==> config.mk <==
export PLATFORM = ihp-sg13g2
export DESIGN_NAME = alu_share_arbiter
export DESIGN_NICKNAME = d
export VERILOG_FILES = /design/src/rtl/alu_share_arbiter.sv
export SDC_FILE = /design/constraint.sdc
export NUM_CORES = 1
export LEC_CHECK = 0
export ABC_AREA = 0
export BUFFER_PORTS_ARGS = -buffer_cell sg13g2_buf_2
export CAP_MARGIN = 10
export CELL_PAD_IN_SITES_DETAIL_PLACEMENT = 1
export CELL_PAD_IN_SITES_GLOBAL_PLACEMENT = 2
export CORE_UTILIZATION = 23
export DETAILED_ROUTE_END_ITERATION = 10
export PLACE_DENSITY_LB_ADDON = 0.12
export SKIP_LAST_GASP = 1
export SLEW_MARGIN = 20
export SYNTH_ARGS = -nofsm -noshare
export SYNTH_HDL_FRONTEND = slang
export SYNTH_SLANG_ARGS = --single-unit
==> constraint.sdc <==
create_clock -name clk -period 4.05 [get_ports clk]
set_input_delay 0.6075 -clock clk [delete_from_list [all_inputs] [get_ports clk]]
set_output_delay 0.6075 -clock clk [all_outputs]
set_load 0.03 [all_outputs]
==> src/rtl/alu_share_arbiter.sv <==
// Round-robin arbiter sharing one external combinational ALU between two requesters,
// with a registered response slot per requester that holds until it is consumed.
module alu_share_arbiter #(
    parameter int unsigned DATA_W = 64
) (
    input  logic                clk,
    input  logic                reset,
    input  logic [1:0]          req_valid,
    output logic [1:0]          req_ready,
    input  logic [2*DATA_W-1:0] req_a,
    input  logic [2*DATA_W-1:0] req_b,
    input  logic [7:0]          req_op,
    output logic [1:0]          rsp_valid,
    input  logic [1:0]          rsp_ready,
    output logic [2*DATA_W-1:0] rsp_result,
    output logic [1:0]          rsp_zero,
    output logic [1:0]          rsp_negative,
    output logic [1:0]          rsp_carry,
    output logic [1:0]          rsp_err,
    output logic [DATA_W-1:0]   alu_a,
    output logic [DATA_W-1:0]   alu_b,
    output logic [3:0]          alu_ctrl,
    input  logic [DATA_W-1:0]   alu_result,
    input  logic                alu_zero,
    input  logic                alu_negative,
    input  logic                alu_carry
);

    localparam int unsigned N_REQ = 2;
    localparam int unsigned OP_W  = 4;

    logic [N_REQ-1:0]        w_slot_free;
    logic [N_REQ-1:0]        w_elig;
    logic [N_REQ-1:0]        w_grant;
    logic                    w_any;
    logic                    w_sel;
    logic                    w_legal;

    logic                    r_last_grant;
    logic [N_REQ-1:0]        r_rsp_valid;
    logic [N_REQ*DATA_W-1:0] r_rsp_result;
    logic [N_REQ-1:0]        r_rsp_zero;
    logic [N_REQ-1:0]        r_rsp_negative;
    logic [N_REQ-1:0]        r_rsp_carry;
    logic [N_REQ-1:0]        r_rsp_err;

    // A slot may accept a new result when empty or being drained this cycle.
    always_comb begin
        w_slot_free = ~r_rsp_valid | rsp_ready;
        w_elig      = req_valid & w_slot_free;
        w_grant     = '0;
        case (w_elig)
            2'b01:   w_grant = 2'b01;
            2'b10:   w_grant = 2'b10;
            2'b11:   w_grant = r_last_grant ? 2'b01 : 2'b10;
            default: w_grant = '0;
        endcase
        w_any = |w_grant;
        w_sel = w_grant[1];
    end

    assign req_ready = w_grant;

    // ALU operand mux; idle cycles drive zeros.
    always_comb begin
        alu_a    = '0;
        alu_b    = '0;
        alu_ctrl = '0;
        if (w_any) begin
            alu_a    = w_sel ? req_a[DATA_W +: DATA_W] : req_a[0 +: DATA_W];
            alu_b    = w_sel ? req_b[DATA_W +: DATA_W] : req_b[0 +: DATA_W];
            alu_ctrl = w_sel ? req_op[OP_W +: OP_W]    : req_op[0 +: OP_W];
        end
    end

    always_comb begin
        w_legal = 1'b0;
        case (alu_ctrl)
            4'b0000, 4'b0001, 4'b0010, 4'b0110, 4'b0111: w_legal = 1'b1;
            default:                                     w_legal = 1'b0;
        endcase
    end

    always_ff @(posedge clk or posedge reset) begin
        if (reset) begin
            r_last_grant <= 1'b1;
        end else if (w_any) begin
            r_last_grant <= w_sel;
        end
    end

    // Per-slot capture: grant loads, a consume without grant empties, else hold.
    always_ff @(posedge clk or posedge reset) begin
        if (reset) begin
            r_rsp_valid    <= '0;
            r_rsp_result   <= '0;
            r_rsp_zero     <= '0;
            r_rsp_negative <= '0;
            r_rsp_carry    <= '0;
            r_rsp_err      <= '0;
        end else begin
            for (int i = 0; i < int'(N_REQ); i++) begin
                if (w_grant[i]) begin
                    r_rsp_valid[i] <= 1'b1;
                    if (w_legal) begin
                        r_rsp_result[i*DATA_W +: DATA_W] <= alu_result;
                        r_rsp_zero[i]     <= alu_zero;
                        r_rsp_negative[i] <= alu_negative;
                        r_rsp_carry[i]    <= alu_carry;
                        r_rsp_err[i]      <= 1'b0;
                    end else begin
                        r_rsp_result[i*DATA_W +: DATA_W] <= '0;
                        r_rsp_zero[i]     <= 1'b1;
                        r_rsp_negative[i] <= 1'b0;
                        r_rsp_carry[i]    <= 1'b0;
                        r_rsp_err[i]      <= 1'b1;
                    end
                end else if (rsp_ready[i]) begin
                    r_rsp_valid[i] <= 1'b0;
                end
            end
        end
    end

    assign rsp_valid    = r_rsp_valid;
    assign rsp_result   = r_rsp_result;
    assign rsp_zero     = r_rsp_zero;
    assign rsp_negative = r_rsp_negative;
    assign rsp_carry    = r_rsp_carry;
    assign rsp_err      = r_rsp_err;

endmodule

Word-level counts from Yosys, hierarchy flattened
Cells that the tools add are included.
{ "totals": {"reg_bits": 139, "in_bits": 337, "output_inout_bits": 272, "wordCells": 46} }
{ "classes": {"n_eq_ne": 7, "n_mux": 18, "n_bitwise": 3, "reduce_logical": 5} }
{ "op_table": {"columns": ["operator", "count"], "rows": [
  ["$mux 64", 5],
  ["$mux 1", 9],
  ["$eq 4x3->1 const B", 2],
  ["$mux 4", 2],
  ["$pmux 2 s3", 1],
  ["$reduce_or 5->1", 1],
  ["$eq 2x2->1 const B", 2],
  ["$eq 4x1->1 const B", 1],
  ["$eq 4x2->1 const B", 1],
  ["$logic_not 4->1", 1],
  ["$reduce_bool 2->1", 2],
  ["$and 2x2->2", 1],
  ["$eq 2x1->1 const B", 1],
  ["$mux 2", 1],
  ["$not 2->2", 1],
  ["$or 2x2->2", 1],
  ["$reduce_or 2->1", 1]
]} }

Logic depth before layout (Yosys ltp)
Gate-level depths: netlist of run 1.
{ "logic_depth": {"word_depth": 11, "depth_mapped": 12, "depth_no_buf": 9} }

Worst setup path after synthesis of run 1
OpenSTA, ideal clock, no wires.
{ "synth_path": {"path_type": "input to output", "from": "input port rsp_ready[0]", "to": "output port alu_a[44]", "arrival_time_ns": 1.556, "required_ns": 3.442, "slack_ns": 1.887, "path_stages": 9, "n_path_buf": 3, "cell_sequence": "nand2b_2 > nand2_1 > nand3_1 > buf_8 > inv_4 > buf_1 > buf_1 > a22oi_1 > inv_1"} }
{ "synth_via": {"elab_chain_len": 6, "word_cells_on_any_way": 9, "classes_between": "eq/ne (3); mux (3); bitwise (2); reduce/logical (1)"} }
{ "synth_lines": {"columns": ["element", "line_no", "source"], "rows": [
  ["start: declaration", "14", "input logic [1:0] rsp_ready,"],
  ["$or 2x2->2 *", "49", "w_slot_free = ~r_rsp_valid | rsp_ready;"],
  ["$and 2x2->2 *", "50", "w_elig = req_valid & w_slot_free;"],
  ["$eq 2x2->1 / $eq 2x1->1 (equally long branches)", "52", "case (w_elig)"],
  ["$pmux 2 s3 *", "52", null],
  ["$mux 64 / $reduce_or 2->1 (equally long branches)", "70, 58", null],
  ["$mux 64 *", "69", "if (w_any) begin"],
  ["end: declaration", "20", "output logic [DATA_W-1:0] alu_a,"]
]} }
Mark *: on every way between the ends. The rest lies on a longest branch, timed or not.

Worst setup path in the final report of run 1
{ "layout_path": {"from": "input port rsp_ready[0]", "to": "output port alu_a[17]"} }
Same word-level chain as after synthesis.

==> run summary, run 1 <==
OUTCOME
---------------------------------------------------------------------------------
Status ............................................................. finished, violations left
Violations in the final reports .................................... max-fanout violations

FLOORPLAN
---------------------------------------------------------------------------------
Std-Cell Core Area .................................................    53680 um2
Width of the die ...................................................     268.2 um
Number of tapcells .................................................            0
Number of placed I/O pins ..........................................          609
Die ar. ............................................................    71910 um2
Vertical extent of the die .........................................     268.2 um
Number of placement rows ...........................................           61
Initial core utilization ...........................................       0.2329

CRITICAL PATH
---------------------------------------------------------------------------------
Slowest-stage cell, CP .............................................      nand3_1
Endpoint of the worst-slack reg-to-reg timing path ................. rsp_result[121]$_DFFE_PP0P_
Kind of end point of the critical path .............................  output port
Path depth of the worst reg2reg path ...............................           10
Setup slack of the most critical reg-to-reg path ...................      1670 ps
Crit path depth ....................................................           12
Critical Path RT ...................................................      3440 ps
Startpoint of the worst register-to-register path .................. rsp_valid[1]$_DFFE_PP0P_
Max FO, Critical Path ..............................................            8
Most common cell on crit path ......................................        buf_1
Launching element type of the critical path ........................ primary input
Cells along the critical path ...................................... buf_2, nand2b_2, nand2_1, nand3_1, inv_4, buf_1, buf_1, buf_1, buf_1, a22oi_1, inv_1, buf_2
Worst Path Arrival .................................................      2340 ps
Slowest stage delay, CP ............................................       350 ps
Cell family with the largest share of critical-path delay .......... buffers and inverters
Buffers and inverters on the worst path ............................            8
Worst Path Class, Setup ............................................    in -> out

ROUTING
---------------------------------------------------------------------------------
Violation count after the first detailed-route iteration ...........          388
First drt pass iteration count .....................................            4
Detailed Route WL ..................................................     62100 um
Total vias in the final route ......................................         8493
Antenna violation net count after detailed routing .................            0
Avg Vias per Cell ..................................................        5.494
Detail-routed net length per standard cell .........................     40.17 um
DRC viols ..........................................................            0

STA
---------------------------------------------------------------------------------
Setup repair after global routing missed its margin ................           no
Max-fanout violation count .........................................            1
Hold Worst Slack ...................................................     278.2 ps
Fmax ...............................................................    339.4 MHz
Final critical-path required period ................................      2946 ps
Count of pins over their slew limit ................................            0
Final cycle utilization of the critical path .......................       0.7275
Worst rel slew slack ...............................................       0.7061
Total negative slack for setup checks ..............................         0 ps
Slew at the pin with the worst max-slew slack ......................     737.0 ps
Setup violation total in the final timing report ...................            0
Clock skew after layout ............................................     17.71 ps
Final Hold Violating Endpoints .....................................            0

SYNTH
---------------------------------------------------------------------------------
Netlist cell types .................................................           22
Post-synth net total ...............................................         1173
Most frequently used flop master after synthesis ...................     dfrbpq_1
Part of the Yosys area used for sequential elements ................       0.5448
Total of flip-flops plus latches after synthesis ...................          139
Top cell type's share of synthesized area ..........................       0.5448
Dominant cells by area after synthesis ............................. dfrbpq_1 (54%), a22oi_1 (11%), o21ai_1 (9.6%)
Yosys warning total ................................................            1
Cell area after synthesis ..........................................    12500 um2
Cell type with the highest aggregate area in the netlist ...........     dfrbpq_1
Cells after Synth ..................................................          836
Mean cell area of the mapped netlist ...............................    14.96 um2

POWER AND IR DROP
---------------------------------------------------------------------------------
Switching share of total power .....................................       0.3017
Areal power density over the cells ................................. 294.6 nW/um2
Clk pwr share ......................................................        0.292
Relative contribution of sequential cells to total power ...........        0.427
Psw ................................................................     1.750 mW
Int Pwr ............................................................     4.049 mW
Leakage ............................................................      2108 nW
Worst ir drop on vdd ...............................................   0.005050 V
Combinational power share ..........................................        0.281

MIN PATH
---------------------------------------------------------------------------------
Launch instance of the worst min-delay path ........................ rsp_result[2]$_DFFE_PP0P_
Hold path depth ....................................................            2
Hold Crit Endpoint ................................................. rsp_result[2]$_DFFE_PP0P_
Worst min path class ...............................................   reg -> reg

CLOCK NETWORK
---------------------------------------------------------------------------------
CTS-repair resized insts ...........................................            0
Number of clock sinks seen by CTS ..................................          139
Clock insertion delay at the later pin of the skew report ..........       380 ps
Number of buffers added by the clock tree synthesis step ...........           49
TritonCTS clock tree ...............................................        built
Setup fix buffers added after clock tree synthesis .................            0
Hold-fix buffers at CTS ............................................            0
Maximum buffer depth of the clock tree .............................            3
Register clock-pin slew on the reported worst setup and hold paths .        20 ps
Root Buffer ........................................................        buf_8
Number of H-tree levels ............................................            5

GLOBAL ROUTE
---------------------------------------------------------------------------------
Total congestion overflow after global routing .....................            0
GRT Metal2 Usage ...................................................       0.2481
Maximum number of pins on one net before global-route repair .......           17
Most Crowded Layer GR ..............................................       Metal2
Wire length of the first global-routing pass .......................     83780 um
Vias in the first global route .....................................         9045
GRT Total Usage ....................................................       0.1089
Metal3 usage in global routing .....................................       0.1779
Grt Metal4 use .....................................................     0.006511
Number of antenna violations at the first check in global routing ..            0

FINISH
---------------------------------------------------------------------------------
Number of nets in the layout .......................................         1874
Footprint of the multi-input gates .................................     3917 um2
Diodes inserted ....................................................            0
Share of post-route cells with drive strength above 1 ..............       0.4295
Final design utilization ...........................................       0.3668
Area occupied by registers .........................................     6809 um2
Layout Area Growth over Synthesis ..................................       57.50%
# fillers ..........................................................         4044

PLACED DESIGN
---------------------------------------------------------------------------------
Detailed Place HPWL ................................................     54660 um
Number of buffers inserted by port buffering .......................          608
Global placement routability congestion ............................       0.7076

JOB
---------------------------------------------------------------------------------
Count of max-cap constraint violations .............................            0

-- kinds of logic (layout without fill, tap and decap cells) --
group	count (synthesis)	after routing	share of synthesized area
DFF	139	139	0.5448
and+or+nand+nor	157	157	0.09523
buffers and inverters	268	978	0.1421
AOI/OAI and AO/OA	272	272	0.2178
-- registers in the layout (all words and copies together), names as in the netlist --
signal and cells:
rsp_result 128, rsp_carry 2, rsp_err 2, rsp_negative 2, rsp_valid 2, rsp_zero 2
r_last_grant 1
-- cell type report --
cell class / instances / area share
Clock buffer: 49 / 0.07638
Sequential cell: 139 / 0.3458
Inverter: 208 / 0.05805
Timing Repair Buffer: 710 / 0.3178
Clock inverter: 11 / 0.003041
Multi-Input combinational cell: 429 / 0.1989
-- cell usage after synthesis (all sizes together), types with 2 or more instances --
master  instances
nand2         141
nand3           2
a21oi           5
dfrbpq        139
buf            60
a221oi          4
inv           208
nand4           2
nor4            2
nor2            3
and2            2
nand2b          2
o21ai         132
a22oi         131
-- cells in the final DEF (no fill, tap or decap) --
master	n
a21oi_1	5
a221oi_1	4
a22oi_1	131
and2_1	1
and2_2	1
buf_1	101
buf_16	16
buf_2	609
buf_8	33
dfrbpq_1	139
inv_1	217
inv_4	2
nand2_1	141
nand2b_2	2
nand3_1	2
nand3b_1	1
nand4_1	2
nor2_1	3
nor2b_2	1
nor3_1	1
nor4_1	2
o21ai_1	132
-- worst min-delay path: cells and delay by family, from the launching register on --
family | cells | cell delay (ps)
simple gates | 1 | 40
flops | 1 | 170
compound gates | 1 | 40
-- per-layer routing --
layer   vias up  routed length (um)
Metal5        -                1418
Metal4       40                2136
Metal3      183               28780
Metal2     4027               29770
Metal1     4243                   -
-- power by group through the flow --
stage,sequential (mW),clock (mW),combinational [mW]
final,2.48,1.69,1.63
after global routing,2.51,1.78,1.75
after CTS,2.48,1.72,1.65
after detailed placement,2.49,0,1.65
after global placement,2.50,0,1.65
after floorplan,2.80,0,0.586
-- worst max path at each step --
stage                 start  slack, ps                  endpoint
2_1_floorplan         reset        860  r_last_grant$_DFFE_PP1P_
3_3_place_gp   rsp_ready[0]       1210                 alu_a[17]
3_5_place_dp   rsp_ready[0]       1090                 alu_a[19]
4_1_cts        rsp_ready[0]       1090                 alu_a[19]
5_1_grt        rsp_ready[0]        920                 alu_b[38]
6_report       rsp_ready[0]       1100                 alu_a[17]
-- through the flow --
step	instances	power, mW	setup slack [ps]	instance area, um2
global route	1546	6.042	923.9	19690
global placement	1486	4.144	1209	18130
detailed placement	1486	4.143	1091	18130
CTS	1546	5.851	1093	19690
finish	1546	5.801	1104	19690
floorplan	836	3.381	862.1	12500
(Power assumes the default switching activity.)
==> inputs of run 2 (changes only) <==
ABC_AREA = 1   (was 0)
CORE_UTILIZATION = 22   (was 23)
clock period = 2.66 ns   (was 4.05 ns; I/O delays follow)
==> run 2 against run 1 <==
Against the previous run:
- hold slack worse by 80 ps
- synthesized cell count grew 27%
- global-route usage shrank 1.5 points
- power up 56%
- sequential cell count is the same
- the run still ends with max-fanout violations unresolved
- highest routed layer unchanged
- critical path depth shrank 3
- via count grew 13%
- clock-buffer cell count did not move
- clock skew down 9.5 ps
- clock power grew 52%
- critical path type is now reg -> out
- non-clock buffer count up 54
==> run summary, run 2 <==
CLOCK NETWORK
---------------------------------------------------------------------------------
TritonCTS clock tree ...............................................        built
CTS-repair resized insts ...........................................            0
Setup fix buffers added after clock tree synthesis .................            0
Maximum buffer depth of the clock tree .............................            3
Number of clock sinks seen by CTS ..................................          139
Register clock-pin slew on the reported worst setup and hold paths .        30 ps
Clock insertion delay at the later pin of the skew report ..........       370 ps
Root Buffer ........................................................        buf_8
Hold-fix buffers at CTS ............................................            0
Number of buffers added by the clock tree synthesis step ...........           49
Number of H-tree levels ............................................            5

STA
---------------------------------------------------------------------------------
Total negative slack for setup checks ..............................         0 ps
Final Hold Violating Endpoints .....................................            0
Worst rel slew slack ...............................................       0.8652
Setup violation total in the final timing report ...................            0
Slew at the pin with the worst max-slew slack ......................     338.1 ps
Count of pins over their slew limit ................................            0
Clock skew after layout ............................................     8.241 ps
Max-fanout violation count .........................................            1
Fmax ...............................................................    437.6 MHz
Setup repair after global routing missed its margin ................           no
Final cycle utilization of the critical path .......................       0.8592
Final critical-path required period ................................      2285 ps

FINISH
---------------------------------------------------------------------------------
Diodes inserted ....................................................            0
Max reg flops ......................................................          128
Share of post-route cells with drive strength above 1 ..............       0.3787
Post-layout instance area ..........................................    21720 um2
Final design utilization ...........................................       0.3358
# fillers ..........................................................         4950
Number of nets in the layout .......................................         2129
Layout Area Growth over Synthesis ..................................       50.69%
Area occupied by registers .........................................     6809 um2
Commonest cells after routing, fill and taps aside ................. buf_2 (616), nand2_1 (410), inv_1 (148)
Footprint of the multi-input gates .................................     5824 um2
Most common cell after layout, fill and taps aside .................        buf_2

SYNTH
---------------------------------------------------------------------------------
Yosys warning total ................................................            1
Total of flip-flops plus latches after synthesis ...................          139
Part of the Yosys area used for sequential elements ................       0.4726
Cells after Synth ..................................................         1065
Cell area after synthesis ..........................................    14410 um2
Post-synth top cells ............................................... nand2_1 (410), dfrbpq_1 (139), inv_1 (138), nand3_1 (135), a22oi_1 (129)
Most frequently used flop master after synthesis ...................     dfrbpq_1
Dominant cells by area after synthesis ............................. dfrbpq_1 (47%), nand2_1 (21%), a22oi_1 (9.7%)
Netlist cell types .................................................           20
Mean cell area of the mapped netlist ...............................    13.53 um2
Cell type with the highest aggregate area in the netlist ...........     dfrbpq_1
Most numerous cell in the Yosys netlist ............................      nand2_1
Top cell type's share of synthesized area ..........................       0.4726
Post-synth net total ...............................................         1402

FLOORPLAN
---------------------------------------------------------------------------------
Number of placed I/O pins ..........................................          609
Width of the die ...................................................     291.0 um
Number of tapcells .................................................            0
Number of placement rows ...........................................           67
Initial core utilization ...........................................       0.2229
Std-Cell Core Area .................................................    64670 um2
Vertical extent of the die .........................................     291.0 um
Die ar. ............................................................    84660 um2

CRITICAL PATH
---------------------------------------------------------------------------------
Cells along the critical path ...................................... a21oi_2, buf_1, buf_1, buf_1, buf_1, buf_1, nand2_1, a22oi_1, buf_2
Endpoint of the worst-slack reg-to-reg timing path ................. rsp_result[46]$_DFFE_PP0P_
End point of the critical path .....................................    alu_b[33]
Path depth of the worst reg2reg path ...............................           12
Launch point of the worst path ..................................... rsp_valid[1]$_DFFE_PP0P_
Slowest-stage cell, CP .............................................     dfrbpq_1
Kind of end point of the critical path .............................  output port
Startpoint of the worst register-to-register path .................. r_last_grant$_DFFE_PP1P_
Max FO, Critical Path ..............................................            8
Most common cell on crit path ......................................        buf_1
Setup slack of the most critical reg-to-reg path ...................       870 ps
Launching element type of the critical path ........................     register
Slowest stage delay, CP ............................................       200 ps
Worst Path Class, Setup ............................................   reg -> out
Critical Path RT ...................................................      2260 ps
Worst Path Arrival .................................................      1890 ps

PLACED DESIGN
---------------------------------------------------------------------------------
Number of buffers inserted by port buffering .......................          608
Area of placed instances ...........................................    20160 um2
Detailed Place HPWL ................................................     54630 um
Global placement routability congestion ............................       0.5870

ROUTING
---------------------------------------------------------------------------------
Metal2 wire length .................................................     30680 um
Avg Vias per Cell ..................................................        5.332
Detail-routed net length per standard cell .........................     35.18 um
Uppermost metal layer occupied by signal nets ......................       Metal5
Length of routed Metal3 wiring .....................................     32280 um
DRC viols ..........................................................            0
Detailed Route WL ..................................................     63350 um
First drt pass iteration count .....................................            4
Total vias in the final route ......................................         9603
Metal4 routed WL ...................................................       365 um
Antenna violation net count after detailed routing .................            0
Violation count after the first detailed-route iteration ...........          461

GLOBAL ROUTE
---------------------------------------------------------------------------------
GRT Total Usage ....................................................      0.09381
Maximum number of pins on one net before global-route repair .......           17
Total congestion overflow after global routing .....................            0
Vias in the first global route .....................................        10420
Wire length of the first global-routing pass .......................     87470 um
Number of antenna violations at the first check in global routing ..            0

POWER AND IR DROP
---------------------------------------------------------------------------------
Leakage ............................................................      2649 nW
Areal power density over the cells ................................. 415.8 nW/um2
Worst ir drop on vdd ...............................................   0.007390 V

JOB
---------------------------------------------------------------------------------
Count of max-cap constraint violations .............................            0

MIN PATH
---------------------------------------------------------------------------------
Worst min path class ...............................................    in -> reg
Hold path depth ....................................................            3

OUTCOME
---------------------------------------------------------------------------------
Violations in the final reports .................................... max-fanout violations
Status ............................................................. finished, violations left

[run 2: per-stage QoR]
step                instances  setup WS, ps  power, mW  hold slack, ps
floorplan                1065         840.7      5.326           292.4
global placement         1741         442.9      6.519           282.0
detailed placement       1741         473.2      6.518           282.8
CTS                      1801         314.6      9.117           150.6
global route             1801         172.2      9.448           164.8
finish                   1801         374.6      9.031           198.0
[run 2: critical path, delay by kind of cell, from the launching register on]
family | cells | cell delay (ps)
flops | 1 | 200
compound gates | 2 | 270
buf+inv | 6 | 940
simple gates | 1 | 90
[run 2: layout make-up]
class / instances / share of cell area
inverters: 141 / 0.03584
clock inverters: 11 / 0.002757
clock buffers: 49 / 0.06925
flip-flops and latches: 139 / 0.3135
multi-input cells: 697 / 0.2681
repair buffers: 764 / 0.3105
[run 2: metal layers]
layer,up-vias,global-route usage
Metal1,5015,-
Metal2,4506,0.2082
Metal3,78,0.1699
Metal4,4,0
Metal5,-,0
[run 2: cells by family after synthesis]
group                  share of synthesized area
flip-flops                                0.4726
buffers and inverters                     0.1235
AND/OR/NAND/NOR                           0.3013
AO/OA/AOI/OAI                             0.1025
[run 2: report_power, final]
part | total [mW] | internal, mW | switching [mW]
clock network | 2.57 | 1.79 | 0.777
logic | 2.68 | 0.906 | 1.78
registers | 3.78 | 3.56 | 0.216
total | 9.03 | 6.26 | 2.77
[run 2: how the worst min path moves through the flow]
stage                               startpoint                         end  slack, ps
finish                          alu_result[38]  rsp_result[38]$_DFFE_PP0P_        200
detailed placement  rsp_result[59]$_DFFE_PP0P_  rsp_result[59]$_DFFE_PP0P_        280
CTS                              alu_result[6]   rsp_result[6]$_DFFE_PP0P_        150
floorplan             r_last_grant$_DFFE_PP1P_    r_last_grant$_DFFE_PP1P_        290
global route                    alu_result[11]  rsp_result[11]$_DFFE_PP0P_        160
global placement    rsp_result[85]$_DFFE_PP0P_  rsp_result[85]$_DFFE_PP0P_        280
==> inputs of run 3 (changes only) <==
PLACE_DENSITY_LB_ADDON = 0.1   (was 0.12)
==> run 3 against run 2 <==
Against the previous run:
- the flow still finishes with violations (max-fanout violations)
- via count up 0.47%
- worst setup slack barely moved
- final area decreased by 0.29%
- die area stayed put
- utilization is 0.098 points lower
- critical path depth unchanged
- cell count rose by 0.17%
- fmax about the same
- power about the same
- combinational power about the same
==> run summary, run 3 (same netlist as run 2, synthesis figures left out) <==
CLOCK NETWORK
---------------------------------------------------------------------------------
TritonCTS clock tree ...............................................        built
Number of H-tree levels ............................................            5
CTS-repair resized insts ...........................................            0
Maximum buffer depth of the clock tree .............................            3
Clock insertion delay at the later pin of the skew report ..........       380 ps
Root Buffer ........................................................        buf_8
Number of buffers added by the clock tree synthesis step ...........           49
Hold-fix buffers at CTS ............................................            0
Setup fix buffers added after clock tree synthesis .................            0
Register clock-pin slew on the reported worst setup and hold paths .        30 ps
Number of clock sinks seen by CTS ..................................          139

FLOORPLAN
---------------------------------------------------------------------------------
Number of placement rows ...........................................           67
Number of placed I/O pins ..........................................          609
Die ar. ............................................................    84660 um2
Initial core utilization ...........................................       0.2229
Width of the die ...................................................     291.0 um
Number of tapcells .................................................            0
Std-Cell Core Area .................................................    64670 um2
Vertical extent of the die .........................................     291.0 um

POWER AND IR DROP
---------------------------------------------------------------------------------
Clk pwr share ......................................................        0.287
Switching share of total power .....................................       0.3086
Int Pwr ............................................................     6.235 mW
Worst ir drop on vdd ...............................................    0.01490 V
Leakage ............................................................      2655 nW
Areal power density over the cells ................................. 416.6 nW/um2
Relative contribution of sequential cells to total power ...........        0.417
Combinational power share ..........................................        0.296
Psw ................................................................     2.784 mW
Total power draw ...................................................     9.022 mW

PLACED DESIGN
---------------------------------------------------------------------------------
Post-Place Setup Slack .............................................     391.1 ps
Area of placed instances ...........................................    20090 um2
Global placement routability congestion ............................       0.5677
Detailed Place HPWL ................................................     55230 um
Number of buffers inserted by port buffering .......................          608

MIN PATH
---------------------------------------------------------------------------------
Hold path depth ....................................................            3
Worst min path class ...............................................    in -> reg
Hold Crit Endpoint ................................................. rsp_result[102]$_DFFE_PP0P_
Launch instance of the worst min-delay path ........................ alu_result[38]

CRITICAL PATH
---------------------------------------------------------------------------------
Worst Path Class, Setup ............................................   reg -> out
Kind of end point of the critical path .............................  output port
Critical Path RT ...................................................      2260 ps
Setup slack of the most critical reg-to-reg path ...................       790 ps
Startpoint of the worst register-to-register path .................. rsp_valid[1]$_DFFE_PP0P_
Path depth of the worst reg2reg path ...............................           13
Endpoint of the worst-slack reg-to-reg timing path ................. rsp_result[91]$_DFFE_PP0P_
Worst Path Arrival .................................................      1890 ps
Max FO, Critical Path ..............................................            7
Launching element type of the critical path ........................     register

STA
---------------------------------------------------------------------------------
Clock skew after layout ............................................     8.282 ps
Setup slack after layout ...........................................     375.0 ps
Fmax ...............................................................    437.6 MHz
Max-fanout violation count .........................................            1
Final Hold Violating Endpoints .....................................            0
Final critical-path required period ................................      2285 ps
Setup repair after global routing missed its margin ................           no
Final cycle utilization of the critical path .......................       0.8590
Total negative slack for setup checks ..............................         0 ps
Worst rel slew slack ...............................................       0.8954
Slew at the pin with the worst max-slew slack ......................     262.3 ps
Count of pins over their slew limit ................................            0
Setup violation total in the final timing report ...................            0

FINISH
---------------------------------------------------------------------------------
Share of post-route cells with drive strength above 1 ..............       0.3742
Max reg flops ......................................................          128
Commonest cells after routing, fill and taps aside ................. buf_2 (614), nand2_1 (410), buf_1 (153)
Final design utilization ...........................................       0.3349
Post-layout instance area ..........................................    21660 um2
Number of nets in the layout .......................................         2132
Diodes inserted ....................................................            0
Most common cell after layout, fill and taps aside .................        buf_2
Layout Area Growth over Synthesis ..................................       50.25%

GLOBAL ROUTE
---------------------------------------------------------------------------------
Vias in the first global route .....................................        10620
GRT Total Usage ....................................................      0.09573
Total congestion overflow after global routing .....................            0
Number of antenna violations at the first check in global routing ..            0
Maximum number of pins on one net before global-route repair .......           17
Wire length of the first global-routing pass .......................     89090 um

ROUTING
---------------------------------------------------------------------------------
Antenna violation net count after detailed routing .................            0
DRC viols ..........................................................            0
Detailed Route WL ..................................................     64060 um
Avg Vias per Cell ..................................................        5.348
Violation count after the first detailed-route iteration ...........          447
Total vias in the final route ......................................         9648
First drt pass iteration count .....................................            4
Detail-routed net length per standard cell .........................     35.51 um

OUTCOME
---------------------------------------------------------------------------------
Status ............................................................. finished, violations left
Violations in the final reports .................................... max-fanout violations

JOB
---------------------------------------------------------------------------------
Count of max-cap constraint violations .............................            0

==> run 3: critical path, stage by stage, from the launching register on <==
cell	delay (ps)
dfrbpq_1	190
a21oi_2	140
buf_1	180
buf_1	170
buf_1	180
buf_1	180
buf_1	150
nand2_1	70
a22oi_1	90
buf_2	150
==> run 3: power groups by stage <==
stage,Sequential (mW),Clock [mW],Combinational (mW)
final,3.76,2.59,2.67
after global routing,3.82,2.73,2.91
after CTS,3.77,2.62,2.72
after detailed placement,3.79,0,2.72
after global placement,3.79,0,2.71
after floorplan,4.22,0,1.10
==> run 3: area by class of cell <==
cell class                      count  area [um2]
Timing Repair Buffer              767        6681
Fill cell                        4938       43020
Inverter                          141       778.4
Sequential cell                   139        6809
Clock inverter                     11       59.88
Multi-Input combinational cell    697        5824
Clock buffer                       49        1504
==> run 3: how the worst max path moves through the flow <==
stage	from	endpoint	slack [ps]	cells after the start
after floorplan	reset	r_last_grant$_DFFE_PP1P_	840	1
after detailed placement	rsp_ready[1]	rsp_result[91]$_DFFE_PP0P_	390	15
after global placement	req_valid[1]	alu_b[58]	510	10
final	rsp_valid[1]$_DFFE_PP0P_	alu_b[10]	370	9
after CTS	rsp_valid[1]$_DFFE_PP0P_	alu_b[10]	350	9
after global routing	rsp_valid[1]$_DFFE_PP0P_	alu_a[26]	170	9
==> run 3: through the flow <==
step,instances,hold slack (ps)
2_1_floorplan,1065,292.4
3_3_place_gp,1742,280.6
3_5_place_dp,1744,282.5
4_1_cts,1804,167.3
5_1_grt,1804,151.7
6_report,1804,188.1
==> run 3: per-layer routing <==
metal	up-vias	track usage	wire, um
Metal4	2	0.0006075	589
Metal3	79	0.1721	32300
Metal1	5019	-	-
Metal2	4548	0.2134	31170
Metal5	-	0	4
